$ cat src/rtl/ram16k_fill.sv
// ram16k_fill: bulk-fill engine sitting in front of a 16K x 16 RAM.
// Writes a constant or incrementing pattern into a wrapping address range,
// one word per clock, and pulses done when finished.
// Optional read-back check is built when RAM16K_FILL_VERIFY_EN is defined.
//
// state  | meaning
// IDLE   | waiting for start; RAM outputs held at 0
// FILL   | writing one word per clock
// VERIFY | reading back and comparing one word per clock (macro only)

module ram16k_fill (
    input  logic        clk,
    input  logic        reset,
    input  logic        start,
    input  logic [13:0] base,
    input  logic [14:0] count,
    input  logic [15:0] value,
    input  logic        incr,
    input  logic [15:0] ram_out,
    output logic [15:0] ram_in,
    output logic [13:0] ram_address,
    output logic        ram_load,
    output logic        busy,
    output logic        done,
    output logic        error,
    output logic [13:0] err_address
);

`ifdef RAM16K_FILL_VERIFY_EN
    typedef enum logic [1:0] {IDLE, FILL, VERIFY} state_t;
`else
    typedef enum logic [1:0] {IDLE, FILL} state_t;
`endif

    state_t      state_q, state_d;
    logic [14:0] rem_q, rem_d;
    logic [13:0] addr_q, addr_d;
    logic [15:0] data_q, data_d;
    logic        incr_q, incr_d;
    logic        load_q, load_d;
    logic        busy_q, busy_d;
    logic        done_q, done_d;

    // Anything at or above 16384 means the whole space, so bit 14 alone decides.
    logic [14:0] sat_count;
    assign sat_count = count[14] ? 15'd16384 : count;

`ifdef RAM16K_FILL_VERIFY_EN
    logic [13:0] base_q, base_d;
    logic [15:0] value_q, value_d;
    logic [14:0] len_m1_q, len_m1_d;
    logic        err_q, err_d;
    logic [13:0] erra_q, erra_d;
`endif

    // State and output registers; reset drops ram_load at once so no write can slip through.
    always_ff @(posedge clk or posedge reset) begin
        if (reset) begin
            state_q <= IDLE;
            rem_q   <= '0;
            addr_q  <= '0;
            data_q  <= '0;
            incr_q  <= 1'b0;
            load_q  <= 1'b0;
            busy_q  <= 1'b0;
            done_q  <= 1'b0;
        end else begin
            state_q <= state_d;
            rem_q   <= rem_d;
            addr_q  <= addr_d;
            data_q  <= data_d;
            incr_q  <= incr_d;
            load_q  <= load_d;
            busy_q  <= busy_d;
            done_q  <= done_d;
        end
    end

`ifdef RAM16K_FILL_VERIFY_EN
    // Job parameters needed to restart the address/data walk for read-back, plus error flags.
    always_ff @(posedge clk or posedge reset) begin
        if (reset) begin
            base_q   <= '0;
            value_q  <= '0;
            len_m1_q <= '0;
            err_q    <= 1'b0;
            erra_q   <= '0;
        end else begin
            base_q   <= base_d;
            value_q  <= value_d;
            len_m1_q <= len_m1_d;
            err_q    <= err_d;
            erra_q   <= erra_d;
        end
    end
`endif

    // Next-state and next-output logic; rem is a down-counter reaching 0 on the last word.
    always_comb begin
        state_d = state_q;
        rem_d   = rem_q;
        addr_d  = addr_q;
        data_d  = data_q;
        incr_d  = incr_q;
        load_d  = load_q;
        busy_d  = busy_q;
        done_d  = 1'b0;
`ifdef RAM16K_FILL_VERIFY_EN
        base_d   = base_q;
        value_d  = value_q;
        len_m1_d = len_m1_q;
        err_d    = err_q;
        erra_d   = erra_q;
`endif
        case (state_q)
            IDLE: begin
                load_d = 1'b0;
                busy_d = 1'b0;
                addr_d = '0;
                data_d = '0;
                if (start) begin
                    incr_d = incr;
`ifdef RAM16K_FILL_VERIFY_EN
                    base_d   = base;
                    value_d  = value;
                    len_m1_d = sat_count - 15'd1;
                    err_d    = 1'b0;
                    erra_d   = '0;
`endif
                    if (sat_count != 15'd0) begin
                        state_d = FILL;
                        rem_d   = sat_count - 15'd1;
                        addr_d  = base;
                        data_d  = value;
                        load_d  = 1'b1;
                        busy_d  = 1'b1;
                    end else begin
                        done_d = 1'b1;
                    end
                end
            end
            FILL: begin
                if (rem_q == 15'd0) begin
`ifdef RAM16K_FILL_VERIFY_EN
                    state_d = VERIFY;
                    rem_d   = len_m1_q;
                    addr_d  = base_q;
                    data_d  = value_q;
                    load_d  = 1'b0;
`else
                    state_d = IDLE;
                    addr_d  = '0;
                    data_d  = '0;
                    load_d  = 1'b0;
                    busy_d  = 1'b0;
                    done_d  = 1'b1;
`endif
                end else begin
                    rem_d  = rem_q - 15'd1;
                    addr_d = addr_q + 14'd1;
                    data_d = data_q + {15'd0, incr_q};
                end
            end
`ifdef RAM16K_FILL_VERIFY_EN
            VERIFY: begin
                // Only the first mismatch of a job is recorded.
                if ((ram_out != data_q) && !err_q) begin
                    err_d  = 1'b1;
                    erra_d = addr_q;
                end
                if (rem_q == 15'd0) begin
                    state_d = IDLE;
                    addr_d  = '0;
                    data_d  = '0;
                    busy_d  = 1'b0;
                    done_d  = 1'b1;
                end else begin
                    rem_d  = rem_q - 15'd1;
                    addr_d = addr_q + 14'd1;
                    data_d = data_q + {15'd0, incr_q};
                end
            end
`endif
            default: begin
                state_d = IDLE;
                load_d  = 1'b0;
                busy_d  = 1'b0;
                addr_d  = '0;
                data_d  = '0;
            end
        endcase
    end

    assign ram_in      = data_q;
    assign ram_address = addr_q;
    assign ram_load    = load_q;
    assign busy        = busy_q;
    assign done        = done_q;

`ifdef RAM16K_FILL_VERIFY_EN
    assign error       = err_q;
    assign err_address = erra_q;
`else
    logic unused_ram_out;
    assign unused_ram_out = ^ram_out;
    assign error       = 1'b0;
    assign err_address = '0;
`endif

endmodule
$ cat config.mk
export PLATFORM = ihp-sg13g2
export DESIGN_NAME = ram16k_fill
export DESIGN_NICKNAME = d
export VERILOG_FILES = /design/src/rtl/ram16k_fill.sv
export SDC_FILE = /design/constraint.sdc
export NUM_CORES = 1
export LEC_CHECK = 0
export BUFFER_PORTS_ARGS = -buffer_cell sg13g2_buf_4
export CORE_AREA = 20 20 120 123
export CTS_BUF_LIST = sg13g2_buf_16
export DETAILED_ROUTE_END_ITERATION = 10
export DIE_AREA = 0 0 140 143
export PLACE_DENSITY = 0.86
export SKIP_LAST_GASP = 1
export SLEW_MARGIN = 20
export SYNTH_ARGS = -nofsm -noshare
export SYNTH_HDL_FRONTEND = slang
export SYNTH_SLANG_ARGS = --single-unit
$ cat constraint.sdc
create_clock -name clk -period 2.5 [get_ports clk]
set_input_delay 0.125 -clock clk [delete_from_list [all_inputs] [get_ports clk]]
set_output_delay 0.125 -clock clk [all_outputs]
set_load 0.02 [all_outputs]
Word level (Yosys, flattened, before mapping):

Index checks and enable logic that the tools add are counted.

* add/subtract/negate cells: 4
* equal/unequal tests: 5
* mux-type cells: 25
* reductions and logical operators: 7

Operators with widths (count)
* $mux W15: 4
* $mux W16: 3
* $mux W14: 3
* $pmux W16 S2: 1
* $pmux W15 S2: 1
* $sub A15 B1 Y15 const B: 2
* $pmux W14 S2: 1
* $add A16 B1 Y16: 1
* $logic_not A15 Y1: 1
* $reduce_bool A15 Y1: 1
* $add A14 B1 Y14 const B: 1
* $ne A2 B2 Y1 const B: 4
* $mux W1: 6
* $mux W2: 3
* $pmux W1 S2: 2
* $pmux W2 S2: 1
* $reduce_and A4 Y1: 1
* $reduce_and A3 Y1: 1
* $eq A2 B1 Y1 const B: 1
* $logic_not A2 Y1: 1
* $reduce_and A2 Y1: 1
* $reduce_bool A2 Y1: 1

* bits in registers: 50
* bits of input ports: 65
* output and inout bits: 48
* word-level logic and storage cells: 48

Logic depth before layout (Yosys ltp):

Gate-level depths: netlist of run 1.

* depth in word-level cells: 5
* gate-level depth with buffers: 9
* depth with buffers taken out: 6

Worst setup path before layout of run 1:

OpenSTA, ideal clock, no wires.

* path kind: reg2reg
* start: reg data_q[0], in the netlist ram_in[0]
* end: reg data_q[15], in the netlist ram_in[15]
* setup time: 0.128 ns
* arrival: 1.173 ns
* required time: 2.372 ns
* setup slack: 1.199 ns
* cell stages (with the launch flop): 7
* buffers on the path: 0
* clock period less this slack: 1.301 ns
* cells stage by stage: dfrbpq_1 > nand4_1 > nor4_2 > and2_1 > nand4_1 > xor2_1 > o21ai_1

* word-level cells in the longest chain between the ends: 3

Ends and longest elaborated chain
* start, declared: line 38 `logic [15:0] data_q, data_d;`
* start signal, assigned: line 71 `data_q <= data_d;`
* $add A16 B1 Y16: line 161 `data_d = data_q + {15'd0, incr_q};`
* $mux W16: line 143 `if (rem_q == 15'd0) begin`
* $pmux W16 S2: line 115 `case (state_q)`
* named net data_d[15]: line 38

The timed path passes the listed nets, and every way through them passes these cells.
A chain may end at the register's enable or synchronous reset.

Worst setup path after layout of run 1:

* start: reg state_q[0]
* end: reg rem_q[3]

* word-level cells in the longest chain between the ends: 3
* elaborated cells between the ends (all ways): 8
* those cells by class: eq/ne: 4; mux: 1; reduce/logical: 3

Ends and longest elaborated chain
* start, declared: line 35 `state_t state_q, state_d;`
* start signal, assigned: line 68 `state_q <= state_d;`
* $eq A2 B1 Y1 / $logic_not A2 Y1 (equally long branches): line 115
* $ne A2 B2 Y1 (no line) / $reduce_bool A2 Y1 (equally long branches)
* $reduce_and A4 Y1 (no line)
* end signal, assigned: line 69 `rem_q <= rem_d;`
* end, declared: line 36 `logic [14:0] rem_q, rem_d;`

Parallel ways exist; a longest one is shown, timed or not.

==> results.json, run 1 <==
{
  "crit_required_ns": 2.53,
  "reg2regPathDepth": 9,
  "antenna_cells": 0,
  "rows": 26,
  "cap_viol_max_count": 0,
  "fillers": 465,
  "dr.pass1.iters": 4,
  "grt_pass1_vias": 2716,
  "ys_ff_latch": 49,
  "reg2reg_to": "rem_q[3]",
  "yosys_warnings": 1,
  "hold_end": "ram_address[7]",
  "relSlewSlack": 0.8489,
  "ant_nets": 0,
  "post_drt_wl_per_cell_um": 25.60,
  "hold_violations": 0,
  "synth_area_per_cell_um2": 15.36,
  "die_y_um": 143,
  "yosysTopAreaCell": "dfrbpq_1",
  "peakVddDrop_mv": 3.526,
  "fin_crit_ns": 1.824,
  "grtUsageTotal": 0.08156,
  "die_x_um": 140,
  "wirelength_mm": 11.78,
  "taps": 0,
  "ctsResizeCount": 0,
  "setup_viol": 0,
  "path_class": "reg -> reg",
  "min_from": "base[7]",
  "grt_max_degree": 9,
  "place_area_um2": 6595,
  "design.die.area_um2": 20020,
  "design_area_um2": 7042,
  "synthFlopType": "dfrbpq_1",
  "drc": 0,
  "drive_gt1_frac": 0.2065,
  "holdBufCountCts": 0,
  "clk_latency_ns": 0.16,
  "hold-path-cell-count": 3,
  "nets": 520,
  "synthCells": 351,
  "cp.depth": 9,
  "max_freq_mhz": 548.3,
  "critPathCaptureType": "flop",
  "cts_sinks": 49,
  "crit_top_cell": "buf_1",
  "final_core_util": 0.7176,
  "maxSlewViolCount": 0,
  "worst_r2r_startpoint": "state_q[0]",
  "crit_family": "buffers and inverters",
  "drv_fanout": 0,
  "clk_path_buf_depth": 2,
  "layout.area.seq_um2": 2400,
  "ys_seq_area_frac": 0.4452,
  "hold_class": "in -> reg",
  "multi_input_area_um2": 2605,
  "cpPeakStageDelay_ns": 0.30,
  "yosys-top-cells-count": "53 x nand2_1, 49 x dfrbpq_1, 47 x o21ai_1, 26 x buf_1, 23 x xor2_1",
  "cts_tree": "built",
  "cp_slowest_cell": "o21ai_1",
  "dr.first_iter.drc_count": 190,
  "io_buffers": 81,
  "path_cells": "buf_1 > buf_1 > a22oi_1 > nand4_1 > o21ai_1 > buf_1 > buf_1 > nand2_1 > o21ai_1",
  "power_density_nw_per_um2": 479.5,
  "r2r_setup_slack_ns": 0.68,
  "root_buffer": "buf_16",
  "place.detailed.hpwl_mm": 9.622,
  "core_um2": 9812,
  "synth.top_cell.area_share": 0.4452,
  "setup-tns-final_ns": 0,
  "worst_slew_pin_slew_ns": 0.3790,
  "period_share": 0.7295,
  "start_kind": "flop",
  "synth.most_common_cell": "nand2_1",
  "gp_congestion": 0.5465,
  "rsz0062_at_grt": "no",
  "post_cts.repair.setup_buffers": 0,
  "grt_overflow_total": 0,
  "grt_pass1_wl_mm": 18.11,
  "yosysUniqueCellTypes": 34,
  "p_leak_nw": 223.8,
  "vias": 2725,
  "syn_area_um2": 5392,
  "status": "finished, final reports clean",
  "cts_buffers": 9,
  "cts_max_level": 3,
  "antenna_found_initial": 0,
  "via_per_inst": 5.924,
  "clk_pin_slew_ns": 0.02,
  "path_buf_inv": 4,
  "start_util": 0.5496,
  "cp_max_fo": 8,
  "ios": 113,
  "skew_ns": 0.003466,
  "crit_arrival_ns": 1.86,
  "synth_area_leaders": "dfrbpq_1 45%, o21ai_1 7.9%, nand2_1 7.1%",
  "syn_to_final_growth_pct": 30.59
}
[placed cells by master, fill, tap and decap left out, drive strengths merged, types with 11 or more instances in the layout]
cell type,Yosys,layout
nor2,12,12
a22oi,18,18
a21oi,12,12
nand2,53,53
nand3,11,11
dfrbpq,49,49
o21ai,47,47
tielo,1,15
xor2,23,23
buf,32,120
inv,16,23
xnor2,13,13
[metal layers]
layer / GRT usage / wire length, um / part of all wire / vias up
Metal1: - / - / - / 1443
Metal2: 0.2123 / 6472 / 0.55 / 1252
Metal3: 0.1259 / 5215 / 0.44 / 30
Metal4: 0 / 89 / 0.0076 / 0
Metal5: 0 / 0 / 0 / -
[final cells by class]
| class | instances | area share |
|---|---|---|
| Clock inverter | 7 | 0.005411 |
| Timing Repair Buffer | 111 | 0.1979 |
| Inverter | 16 | 0.01237 |
| Clock buffer | 9 | 0.05797 |
| Sequential cell | 49 | 0.3409 |
| Multi-Input combinational cell | 253 | 0.3700 |
| Tie cell | 15 | 0.01546 |
[worst reg2reg max path, stage by stage (launching register included)]
cell      delay (ns)
dfrbpq_1        0.18
buf_1           0.14
buf_1           0.17
a22oi_1         0.21
nand4_1         0.18
o21ai_1         0.30
buf_1           0.22
buf_1           0.17
nand2_1         0.08
o21ai_1         0.04
[registers in the layout, summed over array words and instances (netlist names)]
name,flops
busy,1
done,1
ram_in,16
state_q,1
rem_q,15
incr_q,1
ram_address,14
[power breakdown]
| group | internal, mW | total, mW | switching, mW |
|---|---|---|---|
| Sequential | 1.48 | 1.71 | 0.225 |
| Clock | 0.531 | 0.769 | 0.238 |
| Combinational | 0.477 | 0.901 | 0.424 |
| Total | 2.49 | 3.38 | 0.886 |
[kinds of logic after synthesis]
| group | share of synthesized area |
|---|---|
| xor+xnor | 0.09692 |
| simple gates | 0.2120 |
| mux | 0.02019 |
| flops | 0.4452 |
| buf+inv | 0.07033 |
| compound gates | 0.1540 |
| other cells | 0.001346 |
[metrics by stage]
| step | cells | setup slack (ns) | hold WS, ns | power [mW] |
|---|---|---|---|---|
| after global placement | 444 | 0.7821 | 0.2864 | 2.566 |
| after CTS | 460 | 0.6984 | 0.1044 | 3.387 |
| after detailed placement | 444 | 0.7157 | 0.2899 | 2.609 |
| after global routing | 460 | 0.5312 | 0.1127 | 3.517 |
| after floorplan | 365 | 1.199 | 0.2206 | 2.184 |
| final | 460 | 0.6763 | 0.1223 | 3.377 |
[worst max-delay path by stage]
stage	end	startpoint	slack [ns]
final	rem_q[3]	state_q[0]	0.68
after detailed placement	rem_q[3]	state_q[0]	0.72
after global routing	rem_q[3]	state_q[0]	0.53
after floorplan	ram_in[15]	ram_in[0]	1.20
after CTS	rem_q[3]	state_q[0]	0.70
after global placement	rem_q[3]	state_q[0]	0.78
(Power assumes the default switching activity.)
==> inputs of run 2 (changes only) <==
--- a/config.mk
+++ b/config.mk
@@ -6,11 +6,11 @@
 export NUM_CORES = 1
 export LEC_CHECK = 0
 export BUFFER_PORTS_ARGS = -buffer_cell sg13g2_buf_4
-export CORE_AREA = 20 20 120 123
+export CORE_AREA = 20 20 129 132
 export CTS_BUF_LIST = sg13g2_buf_16
 export DETAILED_ROUTE_END_ITERATION = 10
-export DIE_AREA = 0 0 140 143
-export PLACE_DENSITY = 0.86
+export DIE_AREA = 0 0 149 152
+export PLACE_DENSITY = 0.77
 export SKIP_LAST_GASP = 1
 export SLEW_MARGIN = 20
 export SYNTH_ARGS = -nofsm -noshare
==> constraint.sdc (replaced) <==
create_clock -name clk -period 1.5 [get_ports clk]
set_input_delay 0.075 -clock clk [delete_from_list [all_inputs] [get_ports clk]]
set_output_delay 0.075 -clock clk [all_outputs]
set_load 0.02 [all_outputs]
==> run 2 against run 1 <==
- cell area increased by 2.0%
- register-to-register slack got worse by 0.54 ns
- count of clock-buffer cells in the layout unchanged
==> results.json, run 2 (synthesis results as in run 1) <==
{
  "status": "finished, final reports clean",
  "clock_power_share": 0.228,
  "hold_class": "in -> reg",
  "p_leak_nw": 319.5,
  "cp_slowest_cell": "or4_1",
  "peakVddDrop_mv": 17.78,
  "taps": 0,
  "setup-tns-final_ns": 0,
  "final_cells": 471,
  "min_from": "value[10]",
  "die_y_um": 152,
  "clk_pin_slew_ns": 0.02,
  "p_sw_mw": 1.493,
  "final_common_cell": "buf_4",
  "cpPeakStageDelay_ns": 0.22,
  "place_area_um2": 6681,
  "largest_register_ffs": 16,
  "wirelength_mm": 12.20,
  "crit_arrival_ns": 1.40,
  "core_um2": 11480,
  "start_kind": "flop",
  "path_class": "reg -> reg",
  "rsz0062_at_grt": "no",
  "fillers": 598,
  "crit_required_ns": 1.53,
  "crit_top_cell": "nand4_1",
  "cts_max_level": 3,
  "drive_gt1_frac": 0.2208,
  "syn_to_final_growth_pct": 33.18,
  "hold_ws_ns": 0.07043,
  "cts_buffers": 9,
  "worst_slew_pin_slew_ns": 0.3201,
  "dr.pass1.iters": 4,
  "start_util": 0.4697,
  "grtUsageTotal": 0.07371,
  "setup_viol": 0,
  "power_density_nw_per_um2": 788.3,
  "drc": 0,
  "die_x_um": 149,
  "pwr-share-seq": 0.503,
  "grt_pass1_vias": 2768,
  "io_buffers": 81,
  "skew_ns": 0.002110,
  "via_per_inst": 5.894,
  "root_buffer": "buf_16",
  "ios": 113,
  "path_cells": "or4_1 > a22oi_1 > nand4_1 > o21ai_1 > buf_1 > nand3b_1 > nand4_1",
  "post_drt_wl_per_cell_um": 25.90,
  "maxSlewViolCount": 0,
  "comb_power_share": 0.269,
  "antenna_cells": 0,
  "fin_crit_ns": 1.363,
  "cts_sinks": 49,
  "max_freq_mhz": 733.9,
  "drv_fanout": 0,
  "gp_congestion": 0.5376,
  "cts_tree": "built",
  "nets": 531,
  "grt_pass1_wl_mm": 18.87,
  "clk_path_buf_depth": 2,
  "mostFrequentLayoutCells": "82 x buf_4, 53 x nand2_1, 49 x dfrbpq_1",
  "rows": 28,
  "place.detailed.hpwl_mm": 9.863,
  "crit_path_start": "rem_q[7]",
  "period_share": 0.9084,
  "critPathCaptureType": "flop",
  "grt_max_degree": 9,
  "cellInternalPower_mw": 4.168,
  "p_sw_frac": 0.2637,
  "dr.first_iter.drc_count": 171,
  "dpl.cell_count": 450,
  "design.die.area_um2": 22650,
  "hold_violations": 0,
  "cap_viol_max_count": 0,
  "worst_r2r_startpoint": "rem_q[7]",
  "grt_overflow_total": 0,
  "ant_nets": 0,
  "cp_max_fo": 6,
  "antenna_found_initial": 0,
  "reg2regPathDepth": 7,
  "vias": 2776,
  "clk_latency_ns": 0.16,
  "relSlewSlack": 0.8723,
  "design_area_um2": 7181,
  "hold-path-cell-count": 3
}
run 2: cell types whose count changed in the layout (fill, tap and decap cells not counted), sizes merged:
cell  previous run  this run
buf            120       131
run 2: final cells by class:
type | instances | area [um^2] | area share
clock buffer | 9 | 408.2 | 0.05685
multi-input combinational | 253 | 2616 | 0.3643
timing repair buffer | 122 | 1522 | 0.2120
tie | 15 | 108.9 | 0.01516
sequential | 49 | 2400 | 0.3343
clock inverter | 7 | 38.10 | 0.005306
inverter | 16 | 87.09 | 0.01213
run 2: worst paths after layout:
path,endpoint,slack (ns)
max in group asynchronous,ram_in[3],0.78
min reg2reg,rem_q[2],0.29
max reg2reg,rem_q[10],0.14
max,rem_q[10],0.14
min,ram_in[10],0.07
min in group asynchronous,incr_q,0.23
run 2: metal layers:
metal / wire length (um) / track usage
Metal3: 5622 / 0.1174
Metal5: 0 / 0
Metal2: 6228 / 0.1842
Metal4: 350 / 0
run 2: power by group through the flow:
stage | sequential, mW | clock, mW | combinational, mW
3_5_place_dp | 2.85 | 0 | 1.51
6_report | 2.85 | 1.29 | 1.52
2_1_floorplan | 2.93 | 0 | 0.708
4_1_cts | 2.84 | 1.31 | 1.53
3_3_place_gp | 2.83 | 0 | 1.47
5_1_grt | 2.90 | 1.36 | 1.66
run 2: critical path, delay by kind of cell (launching register included):
family | cells | cell delay (ns)
AO/OA/AOI/OAI | 2 | 0.27
buffers and inverters | 1 | 0.18
flip-flops | 1 | 0.19
AND/OR/NAND/NOR | 4 | 0.60
run 2: through the flow:
step           setup WS [ns]    util  total power, mW
2_1_floorplan         0.1988       -            3.641
3_3_place_gp          0.1085  0.5819            4.295
3_5_place_dp         0.05669  0.5819            4.365
4_1_cts              0.04095  0.6207            5.683
5_1_grt             0.009953  0.6255            5.918
6_report              0.1374  0.6255            5.661
run 2: timing repair:
action,4_1_cts,5_1_grt
hold buffers,0,0
setup endpoints to repair,0,8
setup buffers,0,5
hold endpoints to repair,0,0
resized for setup,0,3
==> inputs of run 3 (changes only) <==
--- a/config.mk
+++ b/config.mk
@@ -6,10 +6,13 @@
 export NUM_CORES = 1
 export LEC_CHECK = 0
 export BUFFER_PORTS_ARGS = -buffer_cell sg13g2_buf_4
-export CORE_AREA = 20 20 129 132
+export CELL_PAD_IN_SITES_DETAIL_PLACEMENT = 0
+export CELL_PAD_IN_SITES_GLOBAL_PLACEMENT = 1
+export CORE_AREA = 20 20 144 147
 export CTS_BUF_LIST = sg13g2_buf_16
+export CTS_CLUSTER_DIAMETER = 80
 export DETAILED_ROUTE_END_ITERATION = 10
-export DIE_AREA = 0 0 149 152
+export DIE_AREA = 0 0 164 167
 export PLACE_DENSITY = 0.77
 export SKIP_LAST_GASP = 1
 export SLEW_MARGIN = 20
==> run 3 against run 2 <==
- clock power hardly changed
- sequential share of layout area is 0.084 points lower
- combinational power hardly changed
- cell area is 0.25% higher
- fmax decreased by 2.3%
- largest power group unchanged
- non-clock buffer count grew 4
- utilization is 14 points lower
- register-to-register slack worse by 0.03 ns
- critical path depth unchanged
- first-iteration DRC count decreased by 24%
- sequential power about the same
- hold slack gained 0.0015 ns
==> results.json, run 3 (synthesis results as in run 1) <==
{
  "antenna_cells": 0,
  "crit_required_ns": 1.54,
  "drv_fanout": 0,
  "ant_nets": 0,
  "place.detailed.hpwl_mm": 9.893,
  "vias": 2794,
  "root_buffer": "buf_16",
  "p_sw_frac": 0.2594,
  "p_leak_nw": 538.7,
  "p_total_mw": 5.640,
  "cts_max_level": 3,
  "design.die.area_um2": 27390,
  "mostFrequentLayoutCells": "82 x buf_4, 53 x nand2_1, 49 x dfrbpq_1",
  "cts_sinks": 49,
  "hold_class": "in -> reg",
  "path_class": "reg -> reg",
  "grt_pass1_wl_mm": 18.73,
  "peakVddDrop_mv": 7.236,
  "clk_latency_ns": 0.16,
  "critPathCaptureType": "flop",
  "wirelength_mm": 12.15,
  "worst_slew_pin_slew_ns": 0.2420,
  "maxSlewViolCount": 0,
  "gp_congestion": 0.5283,
  "clock_power_share": 0.229,
  "dr.first_iter.drc_count": 130,
  "relSlewSlack": 0.9035,
  "nets": 535,
  "dr_wl_metal4_um": 177,
  "drc": 0,
  "setup_viol": 0,
  "final_common_cell": "buf_4",
  "antenna_found_initial": 0,
  "ios": 113,
  "clk_pin_slew_ns": 0.02,
  "wl_metal3_mm": 5.839,
  "max_freq_mhz": 716.9,
  "grt_overflow_total": 0,
  "post_drt_wl_per_cell_um": 25.58,
  "cts_tree": "built",
  "hold_violations": 0,
  "comb_power_share": 0.270,
  "setup-tns-final_ns": 0,
  "hold-path-cell-count": 3,
  "io_buffers": 81,
  "drive_gt1_frac": 0.2168,
  "fin_crit_ns": 1.395,
  "pwr-share-seq": 0.500,
  "cts_buffers": 9,
  "place_area_um2": 6746,
  "cellInternalPower_mw": 4.176,
  "ctsResizeCount": 0,
  "grt_pass1_vias": 2931,
  "die_y_um": 167,
  "largest_register_ffs": 16,
  "syn_to_final_growth_pct": 33.51,
  "period_share": 0.9299,
  "cp_max_fo": 6,
  "skew_ns": 0.002452,
  "cap_viol_max_count": 0,
  "clk_path_buf_depth": 2,
  "p_sw_mw": 1.463,
  "via_per_inst": 5.882,
  "grt_max_degree": 9,
  "dr.pass1.iters": 4,
  "crit_arrival_ns": 1.44,
  "wl_metal2_mm": 6.135,
  "reg2regPathDepth": 7,
  "design_area_um2": 7200,
  "start_util": 0.3600,
  "taps": 0,
  "die_x_um": 164,
  "status": "finished, final reports clean",
  "power_density_nw_per_um2": 783.3,
  "core_um2": 14980,
  "rows": 32,
  "start_kind": "flop",
  "grtUsageTotal": 0.06028
}
run 3: changes by cell type in the layout (fill, tap and decap cells not counted), sizes merged:
cell / delta
buf: +4
run 3: per-layer routing:
layer	global-route usage	vias to the layer above	share of wire
Metal5	0	-	0
Metal3	0.1042	33	0.48
Metal1	-	1472	-
Metal4	0	0	0.015
Metal2	0.1401	1289	0.50
run 3: layout make-up:
class / count / area, um^2
Clock buffer: 9 / 408.2
Clock inverter: 7 / 38.10
Inverter: 16 / 87.09
Timing Repair Buffer: 126 / 1551
Sequential cell: 49 / 2400
Multi-Input combinational cell: 253 / 2605
Tie cell: 15 / 108.9
Fill cell: 878 / 7780
run 3: worst paths after layout:
path | slack, ns | endpoint | from
min in group asynchronous | 0.27 | rem_q[3] | reset
setup / recovery | 0.11 | rem_q[0] | rem_q[4]
hold reg to reg | 0.30 | rem_q[2] | rem_q[2]
hold / removal | 0.07 | ram_in[9] | value[9]
max in group asynchronous | 0.77 | ram_in[9] | reset
setup reg to reg | 0.11 | rem_q[0] | rem_q[4]
run 3: power by group through the flow:
stage                     combinational (mW)  clock, mW  sequential [mW]
after floorplan                        0.708          0             2.93
after global placement                  1.52          0             2.83
after detailed placement                1.53          0             2.83
after CTS                               1.54       1.32             2.83
after global routing                    1.67       1.36             2.88
final                                   1.53       1.29             2.82
run 3: timing repair:
| action | in CTS | in global routing |
|---|---|---|
| setup buffers | 0 | 1 |
| hold buffers | 0 | 0 |
| setup endpoints to repair | 0 | 4 |
run 3: metrics by stage:
step	util	hold slack, ns	std cells	worst slack [ns]
final	0.4806	0.07195	475	0.1051
after floorplan	-	0.1706	365	0.1988
after CTS	0.4801	0.05839	474	0.1221
after global placement	0.4503	0.2365	458	0.1495
after detailed placement	0.4503	0.2404	458	0.1222
after global routing	0.4806	0.06169	475	-0.02301
run 3: worst max-delay path, stage by stage (launching register included):
cell and delay [ns]:
dfrbpq_1 0.20, or4_1 0.21, a22oi_1 0.09, nand4_1 0.18
o21ai_1 0.18, buf_1 0.14, buf_1 0.15, a21o_1 0.13
